--- src/rtl/alu_wb_buffer_pkg.sv ---
// Shared core configuration and type definitions used by the ALU writeback buffer.
// XLEN comes from the core configuration; the id and entry types are shared across units.
package taiga_config;
  localparam int XLEN = 32;
endpackage

package taiga_types;
  import taiga_config::*;

  localparam int ID_W = 3;

  typedef logic [ID_W-1:0] id_t;

  typedef struct packed {
    id_t             id;
    logic [XLEN-1:0] rd;
  } alu_wb_entry_t;
endpackage

--- src/rtl/alu_wb_buffer_if.sv ---
// Handshake bundle between the ALU, the result buffer and the writeback arbiter.
// The master modport is the environment (ALU + arbiter); the slave modport is the buffer.
interface alu_wb_if #(
  parameter int XLEN = 32,
  parameter int ID_W = 3
);
  logic            alu_done;
  logic [ID_W-1:0] alu_id;
  logic [XLEN-1:0] alu_rd;
  logic            unit_ready;
  logic            wb_valid;
  logic [ID_W-1:0] wb_id;
  logic [XLEN-1:0] wb_rd;
  logic            wb_ack;

  modport master (
    output alu_done, alu_id, alu_rd, wb_ack,
    input  unit_ready, wb_valid, wb_id, wb_rd
  );

  modport slave (
    input  alu_done, alu_id, alu_rd, wb_ack,
    output unit_ready, wb_valid, wb_id, wb_rd
  );
endinterface

--- src/rtl/alu_wb_buffer_fifo_mem.sv ---
// Result storage: DEPTH entries, one synchronous write port and one asynchronous read port.
module alu_wb_fifo_mem #(
  parameter int DEPTH = 4,
  parameter int WIDTH = 35,
  parameter int AW    = $clog2(DEPTH)
) (
  input  logic             clk,
  input  logic             we,
  input  logic [AW-1:0]    waddr,
  input  logic [WIDTH-1:0] wdata,
  input  logic [AW-1:0]    raddr,
  output logic [WIDTH-1:0] rdata
);
  logic [WIDTH-1:0] mem [DEPTH];

  // NOTE: storage has no reset; occupancy is tracked by count, so stale contents are never presented as valid.
  always_ff @(posedge clk) begin
    if (we) mem[waddr] <= wdata;
  end

  assign rdata = mem[raddr];
endmodule

--- src/rtl/alu_wb_buffer.sv ---
// In-order result buffer between the ALU and the writeback arbiter, with flush and a sticky
// overflow flag. Head outputs come straight from storage; a small hold register covers the empty case.
module alu_wb_buffer
  import taiga_types::*;
#(
  parameter int XLEN  = taiga_config::XLEN,
  parameter int ID_W  = taiga_types::ID_W,
  parameter int DEPTH = 4
) (
  input  logic                   clk,
  input  logic                   rst,
  input  logic                   flush,
  alu_wb_if.slave                wb,
  output logic [$clog2(DEPTH):0] count,
  output logic                   overflow_err
);
  localparam int PW = $clog2(DEPTH);
  localparam int CW = PW + 1;

  logic [PW-1:0] wr_ptr;
  logic [PW-1:0] rd_ptr;
  logic          full;
  logic          empty;
  logic          push;
  logic          pop;

  alu_wb_entry_t wr_entry;
  alu_wb_entry_t rd_entry;
  alu_wb_entry_t hold_q;

  // Full is judged on occupancy, never on pointer equality.
  assign full  = (count == CW'(DEPTH));
  assign empty = (count == '0);
  assign push  = wb.alu_done && !full;
  assign pop   = wb.wb_ack && !empty;

  assign wr_entry.id = wb.alu_id;
  assign wr_entry.rd = wb.alu_rd;

  alu_wb_fifo_mem #(
    .DEPTH (DEPTH),
    .WIDTH ($bits(alu_wb_entry_t))
  ) u_mem (
    .clk   (clk),
    .we    (push && !flush),
    .waddr (wr_ptr),
    .wdata (wr_entry),
    .raddr (rd_ptr),
    .rdata (rd_entry)
  );

  // NOTE: all state is updated with non-blocking assignments under an asynchronous active-low reset.
  always_ff @(posedge clk or negedge rst) begin
    if (!rst) begin
      wr_ptr       <= '0;
      rd_ptr       <= '0;
      count        <= '0;
      hold_q       <= '0;
      overflow_err <= 1'b0;
    end else begin
      // Any attempted push into a full buffer is a protocol error, independent of pop or flush.
      if (wb.alu_done && full) overflow_err <= 1'b1;

      if (flush) begin
        wr_ptr <= '0;
        rd_ptr <= '0;
        count  <= '0;
        if (!empty) hold_q <= rd_entry;
      end else begin
        if (push) wr_ptr <= wr_ptr + PW'(1);
        if (pop) begin
          rd_ptr <= rd_ptr + PW'(1);
          hold_q <= rd_entry;
        end
        unique case ({push, pop})
          2'b10:   count <= count + CW'(1);
          2'b01:   count <= count - CW'(1);
          default: count <= count;
        endcase
      end
    end
  end

  assign wb.unit_ready = !full;
  assign wb.wb_valid   = !empty;
  assign wb.wb_id      = empty ? hold_q.id : rd_entry.id;
  assign wb.wb_rd      = empty ? hold_q.rd : rd_entry.rd;
endmodule

--- src/flat_wrapper.sv ---
// flat-port wrapper written by rule: the top's interface ports become plain ports
module alu_wb_buffer_flat import taiga_types::*;
#(
  parameter int XLEN  = taiga_config::XLEN,
  parameter int ID_W  = taiga_types::ID_W,
  parameter int DEPTH = 4
)
  (clk, rst, flush, count, overflow_err, wb_alu_done, wb_alu_id, wb_alu_rd, wb_wb_ack, wb_unit_ready, wb_wb_valid, wb_wb_id, wb_wb_rd);
  alu_wb_if #(.XLEN(XLEN), .ID_W(ID_W)) wb_i ();
  input  logic clk;
  input  logic rst;
  input  logic flush;
  output logic [$clog2(DEPTH):0] count;
  output logic overflow_err;
  input wire logic [$bits(wb_i.alu_done)-1:0] wb_alu_done;
  input wire logic [$bits(wb_i.alu_id)-1:0] wb_alu_id;
  input wire logic [$bits(wb_i.alu_rd)-1:0] wb_alu_rd;
  input wire logic [$bits(wb_i.wb_ack)-1:0] wb_wb_ack;
  output wire logic [$bits(wb_i.unit_ready)-1:0] wb_unit_ready;
  output wire logic [$bits(wb_i.wb_valid)-1:0] wb_wb_valid;
  output wire logic [$bits(wb_i.wb_id)-1:0] wb_wb_id;
  output wire logic [$bits(wb_i.wb_rd)-1:0] wb_wb_rd;
  assign wb_i.alu_done = wb_alu_done;
  assign wb_i.alu_id = wb_alu_id;
  assign wb_i.alu_rd = wb_alu_rd;
  assign wb_i.wb_ack = wb_wb_ack;
  assign wb_unit_ready = wb_i.unit_ready;
  assign wb_wb_valid = wb_i.wb_valid;
  assign wb_wb_id = wb_i.wb_id;
  assign wb_wb_rd = wb_i.wb_rd;
  alu_wb_buffer #(.XLEN(XLEN), .ID_W(ID_W), .DEPTH(DEPTH)) u_core (.clk(clk), .rst(rst), .flush(flush), .wb(wb_i), .count(count), .overflow_err(overflow_err));
endmodule
--- config.mk ---
export PLATFORM = ihp-sg13g2
export DESIGN_NAME = alu_wb_buffer_flat
export DESIGN_NICKNAME = d
export VERILOG_FILES = /design/src/rtl/alu_wb_buffer_pkg.sv /design/src/rtl/alu_wb_buffer_if.sv /design/src/rtl/alu_wb_buffer_fifo_mem.sv /design/src/rtl/alu_wb_buffer.sv /design/src/flat_wrapper.sv
export SDC_FILE = /design/constraint.sdc
export NUM_CORES = 1
export LEC_CHECK = 0
export ABC_AREA = 1
export BUFFER_PORTS_ARGS = -buffer_cell sg13g2_buf_2
export CAP_MARGIN = 20
export CORE_MARGIN = 20
export CORE_UTILIZATION = 50
export CTS_BUF_LIST = sg13g2_buf_8
export DETAILED_ROUTE_END_ITERATION = 10
export PLACE_DENSITY_LB_ADDON = 0.1
export RECOVER_POWER = 100
export SYNTH_ARGS = -nofsm -noshare
export SYNTH_HDL_FRONTEND = slang
export SYNTH_SLANG_ARGS = --single-unit
--- constraint.sdc ---
create_clock -name clk -period 0.9 [get_ports clk]
set_input_delay 0.045 -clock clk [delete_from_list [all_inputs] [get_ports clk]]
set_output_delay 0.045 -clock clk [all_outputs]
set_load 0.01 [all_outputs]
--- ihp-sg13g2_excerpts/config.mk ---
# From ihp-sg13g2/config.mk (excerpt)
# A value set with ?= is a default, which the design's own settings replace.
export DONT_USE_CELLS += \
sg13g2_lgcp_1 \
sg13g2_sighold \
sg13g2_slgcp_1 \
sg13g2_dfrbp_2
export IO_PLACER_V ?= Metal2
export IO_PLACER_H ?= Metal3
export MIN_ROUTING_LAYER    ?= Metal2
export MAX_ROUTING_LAYER    ?= Metal5
--- ihp-sg13g2_excerpts/tech.lef ---
# From ihp-sg13g2/lef/sg13g2_tech.lef (excerpt)
LAYER Metal1
  TYPE ROUTING ;
  DIRECTION HORIZONTAL ;
  PITCH 0.42 ;
  WIDTH 0.16 ;
END Metal1
LAYER Metal2
  TYPE ROUTING ;
  DIRECTION VERTICAL ;
  PITCH 0.48 ;
  WIDTH 0.20 ;
END Metal2
LAYER Metal3
  TYPE ROUTING ;
  DIRECTION HORIZONTAL ;
  PITCH 0.42 ;
  WIDTH 0.20 ;
END Metal3
LAYER Metal4
  TYPE ROUTING ;
  DIRECTION VERTICAL ;
  PITCH 0.48 ;
  WIDTH 0.20 ;
END Metal4
LAYER Metal5
  TYPE ROUTING ;
  DIRECTION HORIZONTAL ;
  PITCH 0.42 ;
  WIDTH 0.20 ;
END Metal5
# From ihp-sg13g2/lef/sg13g2_stdcell.lef (excerpt)
SITE CoreSite
  CLASS CORE ;
  SIZE 0.48 BY 3.78 ;
END CoreSite
--- ihp-sg13g2_excerpts/setRC.tcl ---
# From ihp-sg13g2/setRC.tcl (excerpt)
# kohm/um and pF/um, for estimates until the routed wires are extracted.
set_layer_rc -layer Metal2 -resistance 2.53519E-03 -capacitance 1.69121E-04
set_layer_rc -layer Metal3 -resistance 1.54329E-03 -capacitance 1.82832E-04
set_layer_rc -layer Metal4 -resistance 6.31424E-04 -capacitance 1.66454E-04
set_layer_rc -layer Metal5 -resistance 6.84051E-04 -capacitance 8.57431E-05
set_wire_rc -signal -resistance 2.07259E-03 -capacitance 1.73072E-04
set_wire_rc -clock -resistance 2.48603E-03 -capacitance 1.44812E-04
--- ihp-sg13g2_excerpts/cells.lib ---
/* An excerpt, not the whole library; the values are those that the flow read. Cells: for some kinds
   of gate, the type with the most total area after synthesis of run 1. Some cells of the worst
   setup path after synthesis of run 1 are included. Some of that path's arcs have their delay
   table, with only the index points near the path's slews and loads. Of an arc's conditions, only
   those that set its delay on the path are kept. The other tables are samples, cut to their first
   index points. Everything else is left out. */
/* ihp-sg13g2/lib/sg13g2_stdcell_typ_1p20V_25C.lib */
library (sg13g2_stdcell_typ_1p20V_25C) {
  delay_model : table_lookup;
  capacitive_load_unit (1,pf);
  leakage_power_unit : "1pW";
  time_unit : "1ns";
  voltage_unit : "1V";
  nom_temperature : 25;
  nom_voltage : 1.2;
  operating_conditions (sg13g2_stdcell_typ_1p20V_25C) {
    process : 1;
    temperature : 25;
    voltage : 1.2;
  }
  power_lut_template (POWER_7x7ds1) {
    variable_1 : input_transition_time;
    variable_2 : total_output_net_capacitance;
  }
  lu_table_template (TIMING_DELAY_7x7ds1) {
    variable_1 : input_net_transition;
    variable_2 : total_output_net_capacitance;
  }
  power_lut_template (passive_POWER_7x1ds1) {
    variable_1 : input_transition_time;
  }
  cell (sg13g2_a21oi_1) {
    area : 9.072;
    cell_leakage_power : 114.477;
    pin (Y) {
      direction : "output";
      function : "!((A1*A2)+B1)";
      max_capacitance : 0.3;
    }
    pin (A1) {
      direction : "input";
      capacitance : 0.00301392;
      rise_capacitance : 0.00298592;
      fall_capacitance : 0.00304192;
    }
    pin (A2) {
      direction : "input";
      capacitance : 0.00304949;
      rise_capacitance : 0.00309582;
      fall_capacitance : 0.00300316;
    }
    pin (B1) {
      direction : "input";
      capacitance : 0.00287829;
      rise_capacitance : 0.0029488;
      fall_capacitance : 0.00280779;
    }
  }
  cell (sg13g2_buf_8) {
    area : 23.5872;
    cell_leakage_power : 692.69;
    pin (X) {
      direction : "output";
      function : "A";
      max_capacitance : 2.4;
    }
    pin (A) {
      direction : "input";
      capacitance : 0.00856578;
      rise_capacitance : 0.00870885;
      fall_capacitance : 0.00842272;
    }
  }
  cell (sg13g2_dfrbpq_1) {
    area : 48.9888;
    cell_leakage_power : 510.516;
    pin (Q) {
      direction : "output";
      function : "IQ";
      max_capacitance : 0.3;
      timing () {
        related_pin : "CLK";
        timing_sense : non_unate;
        timing_type : rising_edge;
        cell_fall (TIMING_DELAY_7x7ds1) {
          index_1 ("0.0186, 0.0966");
          index_2 ("0.0234, 0.039");
          values ( \
            "0.209118, 0.243731", \
            "0.246853, 0.281603" \
          );
        }
      }
    }
    pin (CLK) {
      direction : "input";
      capacitance : 0.00276968;
      rise_capacitance : 0.00296935;
      fall_capacitance : 0.00253673;
      internal_power () {
        rise_power (passive_POWER_7x1ds1) {
          index_1 ("0.0186, 0.0966, 0.174");
          values ( \
            "0.0110468, 0.0106605, 0.0106869" \
          );
        }
      }
    }
    pin (D) {
      direction : "input";
      capacitance : 0.00141962;
      rise_capacitance : 0.00140953;
      fall_capacitance : 0.00142972;
    }
    pin (RESET_B) {
      direction : "input";
      capacitance : 0.00508666;
      rise_capacitance : 0.00509659;
      fall_capacitance : 0.00507838;
    }
    ff (IQ,IQN) {
      clear : "RESET_B'";
      clocked_on : "CLK";
      next_state : "D";
    }
  }
  cell (sg13g2_nand2_1) {
    area : 7.2576;
    cell_leakage_power : 81.2456;
    pin (Y) {
      direction : "output";
      function : "!(A*B)";
      max_capacitance : 0.3;
    }
    pin (A) {
      direction : "input";
      capacitance : 0.00288593;
      rise_capacitance : 0.00292764;
      fall_capacitance : 0.00284422;
    }
    pin (B) {
      direction : "input";
      capacitance : 0.00297812;
      rise_capacitance : 0.00309603;
      fall_capacitance : 0.0028602;
    }
  }
  cell (sg13g2_nand2_2) {
    area : 10.8864;
    pin (Y) {
      direction : "output";
      function : "!(A*B)";
      max_capacitance : 0.6;
      timing () {
        related_pin : "A";
        timing_sense : negative_unate;
        timing_type : combinational;
        cell_fall (TIMING_DELAY_7x7ds1) {
          index_1 ("0.0186, 0.0966, 0.174, 0.3294");
          index_2 ("0.001, 0.0468");
          values ( \
            "0.027759, 0.128487", \
            "0.0486642, 0.169885", \
            "0.0604594, 0.205843", \
            "0.0763355, 0.262417" \
          );
        }
      }
    }
    pin (A) {
      direction : "input";
      capacitance : 0.00559162;
      rise_capacitance : 0.00568422;
      fall_capacitance : 0.00549903;
    }
    pin (B) {
      direction : "input";
      capacitance : 0.00571313;
      rise_capacitance : 0.00595231;
      fall_capacitance : 0.00547395;
    }
  }
  cell (sg13g2_nor2_2) {
    area : 10.8864;
    pin (Y) {
      direction : "output";
      function : "!(A+B)";
      max_capacitance : 0.3;
      timing () {
        related_pin : "A";
        timing_sense : negative_unate;
        timing_type : combinational;
        cell_rise (TIMING_DELAY_7x7ds1) {
          index_1 ("0.0186, 0.0966");
          index_2 ("0.0234, 0.039, 0.0648");
          values ( \
            "0.106203, 0.15156, 0.226241", \
            "0.136898, 0.183051, 0.258155" \
          );
        }
      }
    }
    pin (A) {
      direction : "input";
      capacitance : 0.00580332;
      rise_capacitance : 0.0057576;
      fall_capacitance : 0.00584904;
    }
    pin (B) {
      direction : "input";
      capacitance : 0.00560432;
      rise_capacitance : 0.00575112;
      fall_capacitance : 0.00545751;
    }
  }
  cell (sg13g2_o21ai_1) {
    area : 9.072;
    cell_leakage_power : 126.64;
    pin (Y) {
      direction : "output";
      function : "!((A1+A2)*B1)";
      max_capacitance : 0.3;
      timing () {
        related_pin : "B1";
        timing_sense : negative_unate;
        timing_type : combinational;
        when : "(!A1 * A2)";
        cell_rise (TIMING_DELAY_7x7ds1) {
          index_1 ("0.0186, 0.0966, 0.174");
          index_2 ("0.001, 0.0234");
          values ( \
            "0.0262113, 0.103863", \
            "0.049992, 0.147256", \
            "0.0625123, 0.18345" \
          );
        }
      }
      internal_power () {
        related_pin : "B1";
        rise_power (POWER_7x7ds1) {
          index_1 ("0.0186, 0.0966, 0.174");
          index_2 ("0.001, 0.0234, 0.039");
          values ( \
            "0.00172614, 0.00224959, 0.00224182", \
            "0.00156982, 0.00200902, 0.00204874", \
            "0.00172095, 0.00186158, 0.00200056" \
          );
        }
      }
    }
    pin (A1) {
      direction : "input";
      capacitance : 0.00337155;
      rise_capacitance : 0.00346418;
      fall_capacitance : 0.00327892;
    }
    pin (A2) {
      direction : "input";
      capacitance : 0.0033406;
      rise_capacitance : 0.00352754;
      fall_capacitance : 0.00315366;
    }
    pin (B1) {
      direction : "input";
      capacitance : 0.00320963;
      rise_capacitance : 0.00329962;
      fall_capacitance : 0.00311964;
    }
  }
}
Use of the excerpt's cells after synthesis of run 1
instances and area
  cell              count  total area (um2)
  dfrbpq_1          183    8965.0
  o21ai_1           248    2249.9
  nand2_1           185    1342.7
  a21oi_1           110    997.9
  buf_8             36     849.1
  nand2_2           38     413.7
  nor2_2            2      21.8
  other types (14)  208    1549.5
  all cells         1010   16389.5

Slew, load and delay along the worst setup path after synthesis of run 1
Ideal clock, no wire load.

launch
  kind = flip-flop to flip-flop
  clock arrival at the launching flip-flop = 0.0000 ns

arcs
  cell      pins      transitions   slew at the input (ns)  fanout  load capacitance (pF)  cell delay (ns)  arrival at the output (ns)
  dfrbpq_1  CLK -> Q  rise -> fall  0.0000                  5       0.0244                 0.2024           0.2024
  nor2_2    A -> Y    fall -> rise  0.0817                  6       0.0261                 0.1390           0.3414
  nand2_2   A -> Y    rise -> fall  0.1284                  1       0.0036                 0.0608           0.4022
  buf_4     A -> X    fall -> fall  0.0427                  10      0.0271                 0.0922           0.4944
  o21ai_1   B1 -> Y   fall -> rise  0.0361                  1       0.0087                 0.0598           0.5542
  buf_8     A -> X    rise -> rise  0.1233                  7       0.0955                 0.1400           0.6942
  buf_16    A -> X    rise -> rise  0.0632                  10      0.0568                 0.0886           0.7829
  nand2_2   A -> Y    rise -> fall  0.0299                  1       0.0031                 0.0356           0.8185
  o21ai_1   B1 -> Y   fall -> rise  0.0250                  1       0.0014                 0.0296           0.8481

at the end point
  arrival time = 0.8481 ns
  data required time = 0.7723 ns
  setup slack = -0.0758 ns

==> results.json, run 1 <==
{
  "layout-drive-gt1-share_pct": 36.9,
  "ir_drop_mv": 18.5,
  "syn2layout_area_growth_pct": 55.2,
  "io_pins": 81,
  "layout_commonest_cell": "o21ai_1",
  "r2r_start": "u_core.count[0]$_DFFE_PN0P_",
  "cp.required_ns": 0.85,
  "place_inst": 1314,
  "synth_top_area_share_pct": 54.7,
  "synth.area.mux_share_pct": 0.111,
  "ys_seq_elements": 183,
  "p_leak_nw": 700,
  "yosysWarnings": 1,
  "synthXorXnorAreaFrac_pct": 0,
  "path_clk_slew_ns": 0.03,
  "place.gp.congestion": 0.496,
  "skew_ns": 0.00571,
  "die-area_mm2": 0.0489,
  "rsz0062_at_grt": "yes",
  "worstPathArrival_ns": 1.24,
  "layout_common_cells": "o21ai_1, dfrbpq_1, nand2_2",
  "cts.sink_count": 183,
  "wl_per_cell_um": 23.5,
  "path_max_fanout": 6,
  "first_global_vias": 8206,
  "synthTopCellsByArea": "dfrbpq_1, o21ai_1, nand2_1",
  "fp.coreArea_mm2": 0.0321,
  "status": "complete, but fails checks",
  "antenna_left": 0,
  "worst_path_most_repeated_cell": "buf_8",
  "n_antenna_cell": 0,
  "grt_use_total_pct": 9.11,
  "layout_setup_ws_ns": -0.389,
  "hold_path.class": "primary input to register",
  "synth_seq_area_share_pct": 54.7,
  "start_util_pct": 51.1,
  "startpoint": "u_core.rd_ptr[0]$_DFFE_PN0P_",
  "synth.largest_area_cell": "dfrbpq_1",
  "power_density_mw_per_mm2": 1340,
  "failed_checks": "fanout limit, setup timing",
  "grt_pass1_wl_um": 52500,
  "viasPerCell": 5.42,
  "setup_violations": 236,
  "cp_slowest_cell": "dfrbpq_2",
  "cts_root_buf": "buf_8",
  "drt-pass1-iter-count": 4,
  "syn_inst": 1010,
  "dpl.hpwl_um": 22500,
  "worstMarginPinSlew_ns": 0.276,
  "path_cells": "buf_8, buf_16, buf_8, o21ai_1, nand2_2, a21oi_2, buf_2",
  "crit_path_max_incr_delay_ns": 0.23,
  "worstSkewPairLatency_ns": 0.31,
  "syn_area_per_cell_um2": 16.2,
  "drv_fanout": 1,
  "period_minus_slack_ns": 1.29,
  "htree_levels": 5,
  "totalWireLength_um": 35200,
  "portBuffers": 80,
  "dieHeight_um": 221,
  "whs_ns": 0.0204,
  "synth_comb_area_leader": "compound AO/OA/AOI/OAI gates",
  "slew_headroom_pct": 89.0,
  "min_from": "wb_alu_rd[11]",
  "synth-simple-area-share_pct": 13.4,
  "floorplan.rows": 47,
  "cts_buffer_depth": 3,
  "synth_compound_area_share_pct": 19.9,
  "syn_area_mm2": 0.0164,
  "cts_buffers": 49,
  "grt_max_degree": 17,
  "path_class": "register to output port",
  "die_w_um": 221,
  "cts_tree": "built",
  "cp-start-kind": "register",
  "max_freq_ghz": 0.776,
  "fin_crit_sh_pct": 143,
  "cp-end-kind": "output port",
  "vias": 8106,
  "final_nets": 1529,
  "maxCapViolations": 0,
  "nWellTaps": 0,
  "drtIter0Drc": 322,
  "grt_overflow": 0,
  "slew_violations": 0,
  "antenna_found_initial": 0,
  "fin_cells": 1496,
  "hold_violations": 0,
  "yosysUniqueCellTypes": 21,
  "drc_errors": 0
}
## area by class of cell
class / instances / area (µm²)
Clock buffer: 49 / 1160
Clock inverter: 9 / 49.0
Fill cell: 1197 / 6620
Inverter: 116 / 640
Multi-Input combinational cell: 638 / 6400
Sequential cell: 183 / 8970
Tie cell: 140 / 1020
Timing Repair Buffer: 361 / 7210
## where the power goes
group          internal, mW  switching [mW]  total (mW)
Combinational          6.77            5.51        12.3
Clock                  4.02            2.38        6.40
Sequential             14.3            1.09        15.4
Total                  25.1            8.98        34.1
## cell families after synthesis
group           Yosys count
mux                       1
compound gates          359
buf+inv                 188
simple gates            278
flops                   183
other cells               1
## final timing paths
kind	depth (start not counted)	end	slack [ns]
worst max register to register	10	u_core.u_mem.mem[0][7]$_DFFE_PP_	-0.34
worst min register to register	2	u_core.overflow_err$_DFFE_PN0P_	0.28
max in group asynchronous	4	u_core.hold_q[23]$_DFFE_PN0P_	-0.05
min in group asynchronous	2	u_core.count[0]$_DFFE_PN0P_	0.46
worst min-delay path	3	u_core.u_mem.mem[0][11]$_DFFE_PP_	0.02
worst max-delay path	7	wb_wb_id[2]	-0.39
## critical path, delay by kind of cell, from the launching register on
family          cells  cell delay, ns
flops               1            0.23
compound gates      2            0.24
simple gates        1            0.12
buf+inv             4            0.34
## state kept, by name, indices dropped and copies added (netlist names)
register             cells
u_core.count             3
u_core.wr_ptr            2
u_core.hold_q           35
u_core.overflow_err      1
u_core.u_mem.mem       140
u_core.rd_ptr            2
## stage by stage
step                      worst slack [ns]  util (%)  instance area, µm²  total power, mW  setup TNS [ns]
after floorplan                    -0.0449         -               17500             19.7           -3.07
after global routing                -0.463      79.4               25400             35.7          -71.48
after detailed placement            -0.369      58.6               18800             22.7          -21.82
after CTS                           -0.362      74.3               23800             32.3          -46.47
final                               -0.389      79.4               25400             34.1          -55.02
after global placement              -0.113      58.6               18800             22.4          -13.06
## per-layer routing
| layer | track usage [%] | wire length, µm |
|---|---|---|
| Metal5 | 0 | 47 |
| Metal4 | 0.173 | 1210 |
| Metal3 | 13.9 | 14200 |
| Metal2 | 23.4 | 19800 |
## cells in the mapped netlist
library cell and instances:
nor2b_1 1, buf_16 4, inv_1 115, inv_2 1, buf_4 4, a21oi_1 110
nor3_1 2, o21ai_1 248, dfrbpq_1 183, nand3_1 11, buf_1 16, nand2_1 185
tiehi 1, buf_2 12, nand2b_1 1, buf_8 36, nor2_1 38, mux2_1 1
nor2_2 2, a21oi_2 1, nand2_2 38
## what timing repair did
action                                  4_1_cts  5_1_grt
hold buffers                                 34        1
gates cloned                                  0        0
gates resized for setup                     330      184
hold endpoints to repair                    122        2
pin swaps                                    62       85
setup buffers                                90       55
endpoints found under the setup margin      217      220
Note: power is estimated with default switching activity, not from simulation.
==> inputs of run 2 (changes only) <==
--- a/config.mk
+++ b/config.mk
@@ -5,7 +5,6 @@
 export SDC_FILE = /design/constraint.sdc
 export NUM_CORES = 1
 export LEC_CHECK = 0
-export ABC_AREA = 1
 export BUFFER_PORTS_ARGS = -buffer_cell sg13g2_buf_2
 export CAP_MARGIN = 20
 export CORE_MARGIN = 20
==> results.json, run 2 <==
{
  "status": "complete, but fails checks",
  "failed_checks": "fanout limit, setup timing",
  "floorplan.rows": 45,
  "place.gp.congestion": 0.497,
  "setup_violations": 217,
  "reg2reg_depth": 10,
  "drt-pass1-iter-count": 4,
  "die_w_um": 215,
  "pre_cts_ws_ns": -0.273,
  "cts_buffer_depth": 3,
  "fp.coreArea_mm2": 0.0298,
  "syn_area_mm2": 0.0154,
  "layout-drive-gt1-share_pct": 24.5,
  "dpl.hpwl_um": 19400,
  "final_nets": 969,
  "rsz0062_at_grt": "yes",
  "antenna_found_initial": 0,
  "top_register": "u_core.u_mem.mem",
  "drc_errors": 0,
  "fin_crit_sh_pct": 143,
  "skew_ns": 0.00759,
  "syn_inst": 519,
  "path_max_fanout": 8,
  "synth_comb_area_leader": "multiplexers",
  "ir_drop_mv": 11.7,
  "maxCapViolations": 0,
  "syn_area_per_cell_um2": 29.6,
  "dieHeight_um": 215,
  "start_util_pct": 51.6,
  "synth.most_common_cell": "mux2_1",
  "postLayoutCoreUtil_pct": 71.3,
  "cts_root_buf": "buf_8",
  "yosysWarnings": 1,
  "fin_total_pwr_mw": 25.5,
  "synthTopCellsByArea": "dfrbpq_1, mux2_1, mux4_1",
  "grt_pass1_wl_um": 41700,
  "grt_max_degree": 17,
  "grt_use_total_pct": 7.87,
  "fin_cells": 936,
  "path_class": "register to output port",
  "reg.largest.list": "u_core.u_mem.mem (140), u_core.hold_q (35), u_core.count (3)",
  "cts_buffers": 49,
  "yosysUniqueCellTypes": 33,
  "htree_levels": 5,
  "grt_overflow": 0,
  "grt_use_metal2_pct": 18.8,
  "nWellTaps": 0,
  "grt_busiest_layer": "Metal2",
  "synth-simple-area-share_pct": 1.93,
  "period_minus_slack_ns": 1.28,
  "drtIter0Drc": 186,
  "cts.sink_count": 183,
  "layout_common_cells": "mux2_1, dfrbpq_1, tiehi",
  "cp.required_ns": 0.85,
  "die-area_mm2": 0.0464,
  "min_path_cells": 3,
  "worstSkewPairLatency_ns": 0.31,
  "portBuffers": 80,
  "multi_input_comb_area_mm2": 0.00564,
  "worstMarginPinSlew_ns": 0.293,
  "worstPathArrival_ns": 1.24,
  "yosys-top-cells-count": "mux2_1, dfrbpq_1, mux4_1",
  "max_freq_ghz": 0.779,
  "synth.largest_area_cell": "dfrbpq_1",
  "antenna_left": 0,
  "synth_compound_area_share_pct": 0.991,
  "n_antenna_cell": 0,
  "synth_flop_cell": "dfrbpq_1",
  "drv_fanout": 1,
  "synthXorXnorAreaFrac_pct": 0.283,
  "layout_commonest_cell": "mux2_1",
  "wl_per_cell_um": 28.7,
  "grtUsagemetal3_pct": 13.0,
  "totalWireLength_um": 26900,
  "fillCellCount": 1179,
  "power_density_mw_per_mm2": 1200,
  "slew_violations": 0,
  "hold_violations": 0,
  "io_pins": 81,
  "register_area_mm2": 0.00897,
  "largest_reg_flops": 140,
  "syn2layout_area_growth_pct": 38.2,
  "first_global_vias": 5913,
  "cp-start-kind": "register",
  "slew_headroom_pct": 88.3,
  "vias": 5186,
  "ys_seq_elements": 183,
  "place_inst": 797,
  "viasPerCell": 5.54,
  "synth_top_area_share_pct": 58.3,
  "cts_tree": "built",
  "synth_seq_area_share_pct": 58.3,
  "layout_setup_ws_ns": -0.384,
  "use_metal4_pct": 0.221,
  "synth.area.mux_share_pct": 33.4,
  "p_leak_nw": 752,
  "cp-end-kind": "output port",
  "hold_path.class": "primary input to register",
  "path_clk_slew_ns": 0.03
}
[run 2: cell families (layout without fill, tap and decap cells)]
| family | Yosys count | count (layout) |
|---|---|---|
| other cells | 1 | 140 |
| mux | 245 | 245 |
| compound gates | 15 | 15 |
| simple gates | 27 | 27 |
| xor+xnor | 3 | 3 |
| buf+inv | 45 | 323 |
| flops | 183 | 183 |
[run 2: per-stage QoR]
stage          hold WS, ns  cell area, µm²  TNS (ns)
2_1_floorplan        0.142           16600    -22.69
3_3_place_gp         0.263           18000    -28.31
3_5_place_dp         0.268           18000    -29.56
4_1_cts            0.00955           20900    -45.26
5_1_grt             0.0351           21300    -69.57
6_report            0.0462           21300    -58.19
[run 2: critical path, stage by stage (launching register included)]
cell and delay [ns]:
dfrbpq_2 0.19, buf_8 0.08, nor3_2 0.13, inv_2 0.11, buf_16 0.11, buf_16 0.08, mux2_1 0.15, buf_2 0.09
[run 2: what timing repair did]
item                       4_1_cts  5_1_grt
gates resized for setup         65       32
setup buffers                   29       18
pin swaps                        2        6
hold endpoints to repair       142        0
hold buffers                    37        0
setup endpoints to repair      217      220
[run 2: final timing paths]
| kind | startpoint | to | slack [ns] |
|---|---|---|---|
| max in group asynchronous | rst | u_core.hold_q[26]$_DFFE_PN0P_ | 0.13 |
| worst max register to register | u_core.count[1]$_DFFE_PN0P_ | u_core.u_mem.mem[3][16]$_DFFE_PP_ | -0.32 |
| worst min-delay path | flush | u_core.rd_ptr[0]$_DFFE_PN0P_ | 0.05 |
| min in group asynchronous | rst | u_core.hold_q[5]$_DFFE_PN0P_ | 0.13 |
| worst max-delay path | u_core.count[1]$_DFFE_PN0P_ | wb_wb_rd[23] | -0.38 |
| worst min register to register | u_core.overflow_err$_DFFE_PN0P_ | u_core.overflow_err$_DFFE_PN0P_ | 0.28 |
[run 2: final cells by class]
class | instances | area share (%)
sequential | 183 | 42.2
multi-input combinational | 290 | 26.5
timing repair buffer | 258 | 20.6
clock buffer | 49 | 5.44
tie | 140 | 4.78
inverter | 7 | 0.247
clock inverter | 9 | 0.230
[run 2: power breakdown]
group | switching, mW | internal (mW)
logic | 1.51 | 2.96
clock network | 2.33 | 4.02
registers | 0.758 | 13.9
[run 2: routing by layer]
metal	routed length, µm	share of wire (%)
Metal2	14500	54
Metal3	12000	45
Metal4	399	1.5
Metal5	0	0
==> inputs of run 3 (changes only) <==
--- a/config.mk
+++ b/config.mk
@@ -11,6 +11,7 @@
 export CORE_UTILIZATION = 50
 export CTS_BUF_LIST = sg13g2_buf_8
 export DETAILED_ROUTE_END_ITERATION = 10
+export MAX_ROUTING_LAYER = Metal4
 export PLACE_DENSITY_LB_ADDON = 0.1
 export RECOVER_POWER = 100
 export SYNTH_ARGS = -nofsm -noshare
==> results.json, run 3 (synthesized netlist as in run 2, its figures left out) <==
{
  "status": "complete, but fails checks",
  "failed_checks": "fanout limit, setup timing",
  "rr_endpoint": "u_core.u_mem.mem[3][16]$_DFFE_PP_",
  "wl_per_cell_um": 28.7,
  "path_max_fanout": 8,
  "nWellTaps": 0,
  "cts_buffers": 49,
  "min_from": "flush",
  "p_leak_nw": 752,
  "crit_path_end": "wb_wb_rd[23]",
  "cp-start-kind": "register",
  "cts.sink_count": 183,
  "slew_headroom_pct": 87.8,
  "hold_path.class": "primary input to register",
  "n_antenna_cell": 0,
  "rsz0062_at_grt": "yes",
  "period_minus_slack_ns": 1.27,
  "cp_num_cells": 7,
  "final_nets": 969,
  "vias": 5202,
  "comb_power_share_pct": 17.5,
  "maxCapViolations": 0,
  "p_clk_share_pct": 24.9,
  "crit_path_max_incr_delay_ns": 0.19,
  "setup_violations": 217,
  "layout_setup_ws_ns": -0.373,
  "cts_root_buf": "buf_8",
  "drc_errors": 0,
  "path_class": "register to output port",
  "layout_common_cells": "mux2_1, dfrbpq_1, tiehi",
  "sequentialPowerShare_pct": 57.6,
  "fin_total_pwr_mw": 25.5,
  "first_global_vias": 5938,
  "path_cells": "buf_8, nor3_2, inv_2, buf_16, buf_16, mux2_1, buf_2",
  "fin_tns_setup_ns": -58.22,
  "syn2layout_area_growth_pct": 38.2,
  "worstMarginPinSlew_ns": 0.305,
  "dpl.hpwl_um": 19400,
  "layout_commonest_cell": "mux2_1",
  "slew_violations": 0,
  "crit_buf_inv": 5,
  "htree_levels": 5,
  "dieHeight_um": 215,
  "floorplan.rows": 45,
  "cp_slowest_cell": "dfrbpq_2",
  "drtIter0Drc": 175,
  "grt_use_total_pct": 10.9,
  "fin_crit_sh_pct": 141,
  "io_pins": 81,
  "worstPathArrival_ns": 1.23,
  "max_freq_ghz": 0.785,
  "layout-drive-gt1-share_pct": 24.5,
  "reg.largest.list": "u_core.u_mem.mem (140), u_core.hold_q (35), u_core.count (3)",
  "cts_buffer_depth": 3,
  "grt_overflow": 0,
  "startpoint": "u_core.count[1]$_DFFE_PN0P_",
  "worst_path_most_repeated_cell": "buf_16",
  "largest_reg_flops": 140,
  "reg2reg_depth": 10,
  "viasPerCell": 5.56,
  "drt-pass1-iter-count": 4,
  "die_w_um": 215,
  "drv_fanout": 1,
  "fin_cells": 936,
  "fp.coreArea_mm2": 0.0298,
  "antenna_left": 0,
  "place_inst": 797,
  "switching_share_pct": 18.0,
  "ir_drop_mv": 11.7,
  "antenna_found_initial": 0,
  "cp.required_ns": 0.85,
  "skew_ns": 0.00739,
  "crit_family": "buffers and inverters",
  "hold_violations": 0,
  "place.gp.congestion": 0.613,
  "power_density_mw_per_mm2": 1200,
  "portBuffers": 80,
  "power.net_switching_mw": 4.60,
  "die-area_mm2": 0.0464,
  "path_clk_slew_ns": 0.03,
  "grt_max_degree": 17,
  "worstSkewPairLatency_ns": 0.31,
  "r2r_start": "u_core.count[1]$_DFFE_PN0P_",
  "p_int_mw": 20.9,
  "totalWireLength_um": 26900,
  "cp-end-kind": "output port",
  "top_register": "u_core.u_mem.mem",
  "regToRegSetupSlack_ns": -0.32,
  "start_util_pct": 51.6,
  "grt_pass1_wl_um": 41800,
  "cts_tree": "built"
}
==> run 3: cell counts in the layout (fill, tap and decap cells not counted) <==
Identical to the previous run, type by type.
==> run 3: final cells by class <==
type                       instances  area [µm²]
inverter                           7        52.6
clock buffer                      49        1160
fill                            1179        8540
timing repair buffer             258        4370
sequential                       183        8970
multi-input combinational        290        5640
tie                              140        1020
clock inverter                     9        49.0
==> run 3: through the flow <==
step / hold WS, ns / instance area [µm²] / setup slack, ns / util, %
after floorplan: 0.142 / 16600 / -0.182 / -
after global placement: 0.263 / 18000 / -0.213 / 60.3
after detailed placement: 0.268 / 18000 / -0.273 / 60.3
after CTS: 0.00955 / 20900 / -0.397 / 70.0
after global routing: 0.0351 / 21300 / -0.460 / 71.3
final: 0.0424 / 21300 / -0.373 / 71.3
==> run 3: worst reg2reg max path, delay by kind of cell, from the launching register on <==
family	cells	stage delay, ns
buf+inv	6	0.49
flops	1	0.19
mux	1	0.15
simple gates	3	0.27
==> run 3: worst min-delay path by stage <==
stage | end | depth (start not counted)
finish | u_core.rd_ptr[0]$_DFFE_PN0P_ | 3
global route | u_core.rd_ptr[0]$_DFFE_PN0P_ | 3
floorplan | u_core.hold_q[0]$_DFFE_PN0P_ | 0
global placement | u_core.u_mem.mem[1][10]$_DFFE_PP_ | 2
detailed placement | u_core.u_mem.mem[3][7]$_DFFE_PP_ | 2
CTS | u_core.hold_q[5]$_DFFE_PN0P_ | 1
==> run 3: power by group through the flow <==
stage | clock (mW) | combinational (mW) | sequential [mW]
after detailed placement | 0 | 4.02 | 14.8
after floorplan | 0 | 2.75 | 14.5
after global placement | 0 | 3.94 | 14.7
final | 6.35 | 4.46 | 14.7
after CTS | 6.42 | 4.37 | 14.7
after global routing | 6.77 | 4.84 | 14.9
==> run 3: metal layers <==
metal   part of all wire, %  global-route usage [%]  routed length, µm
Metal3                   45                    13.0              12000
Metal5                    0                       -                  0
Metal2                   54                    18.8              14600
Metal4                  1.2                   0.250                318
==> run 3: timing repair <==
item / in CTS / in global routing
setup endpoints to repair: 217 / 220
resized for setup: 65 / 32
hold endpoints to repair: 142 / 0
setup buffers: 29 / 18
pin swaps: 2 / 6
hold buffers: 37 / 0
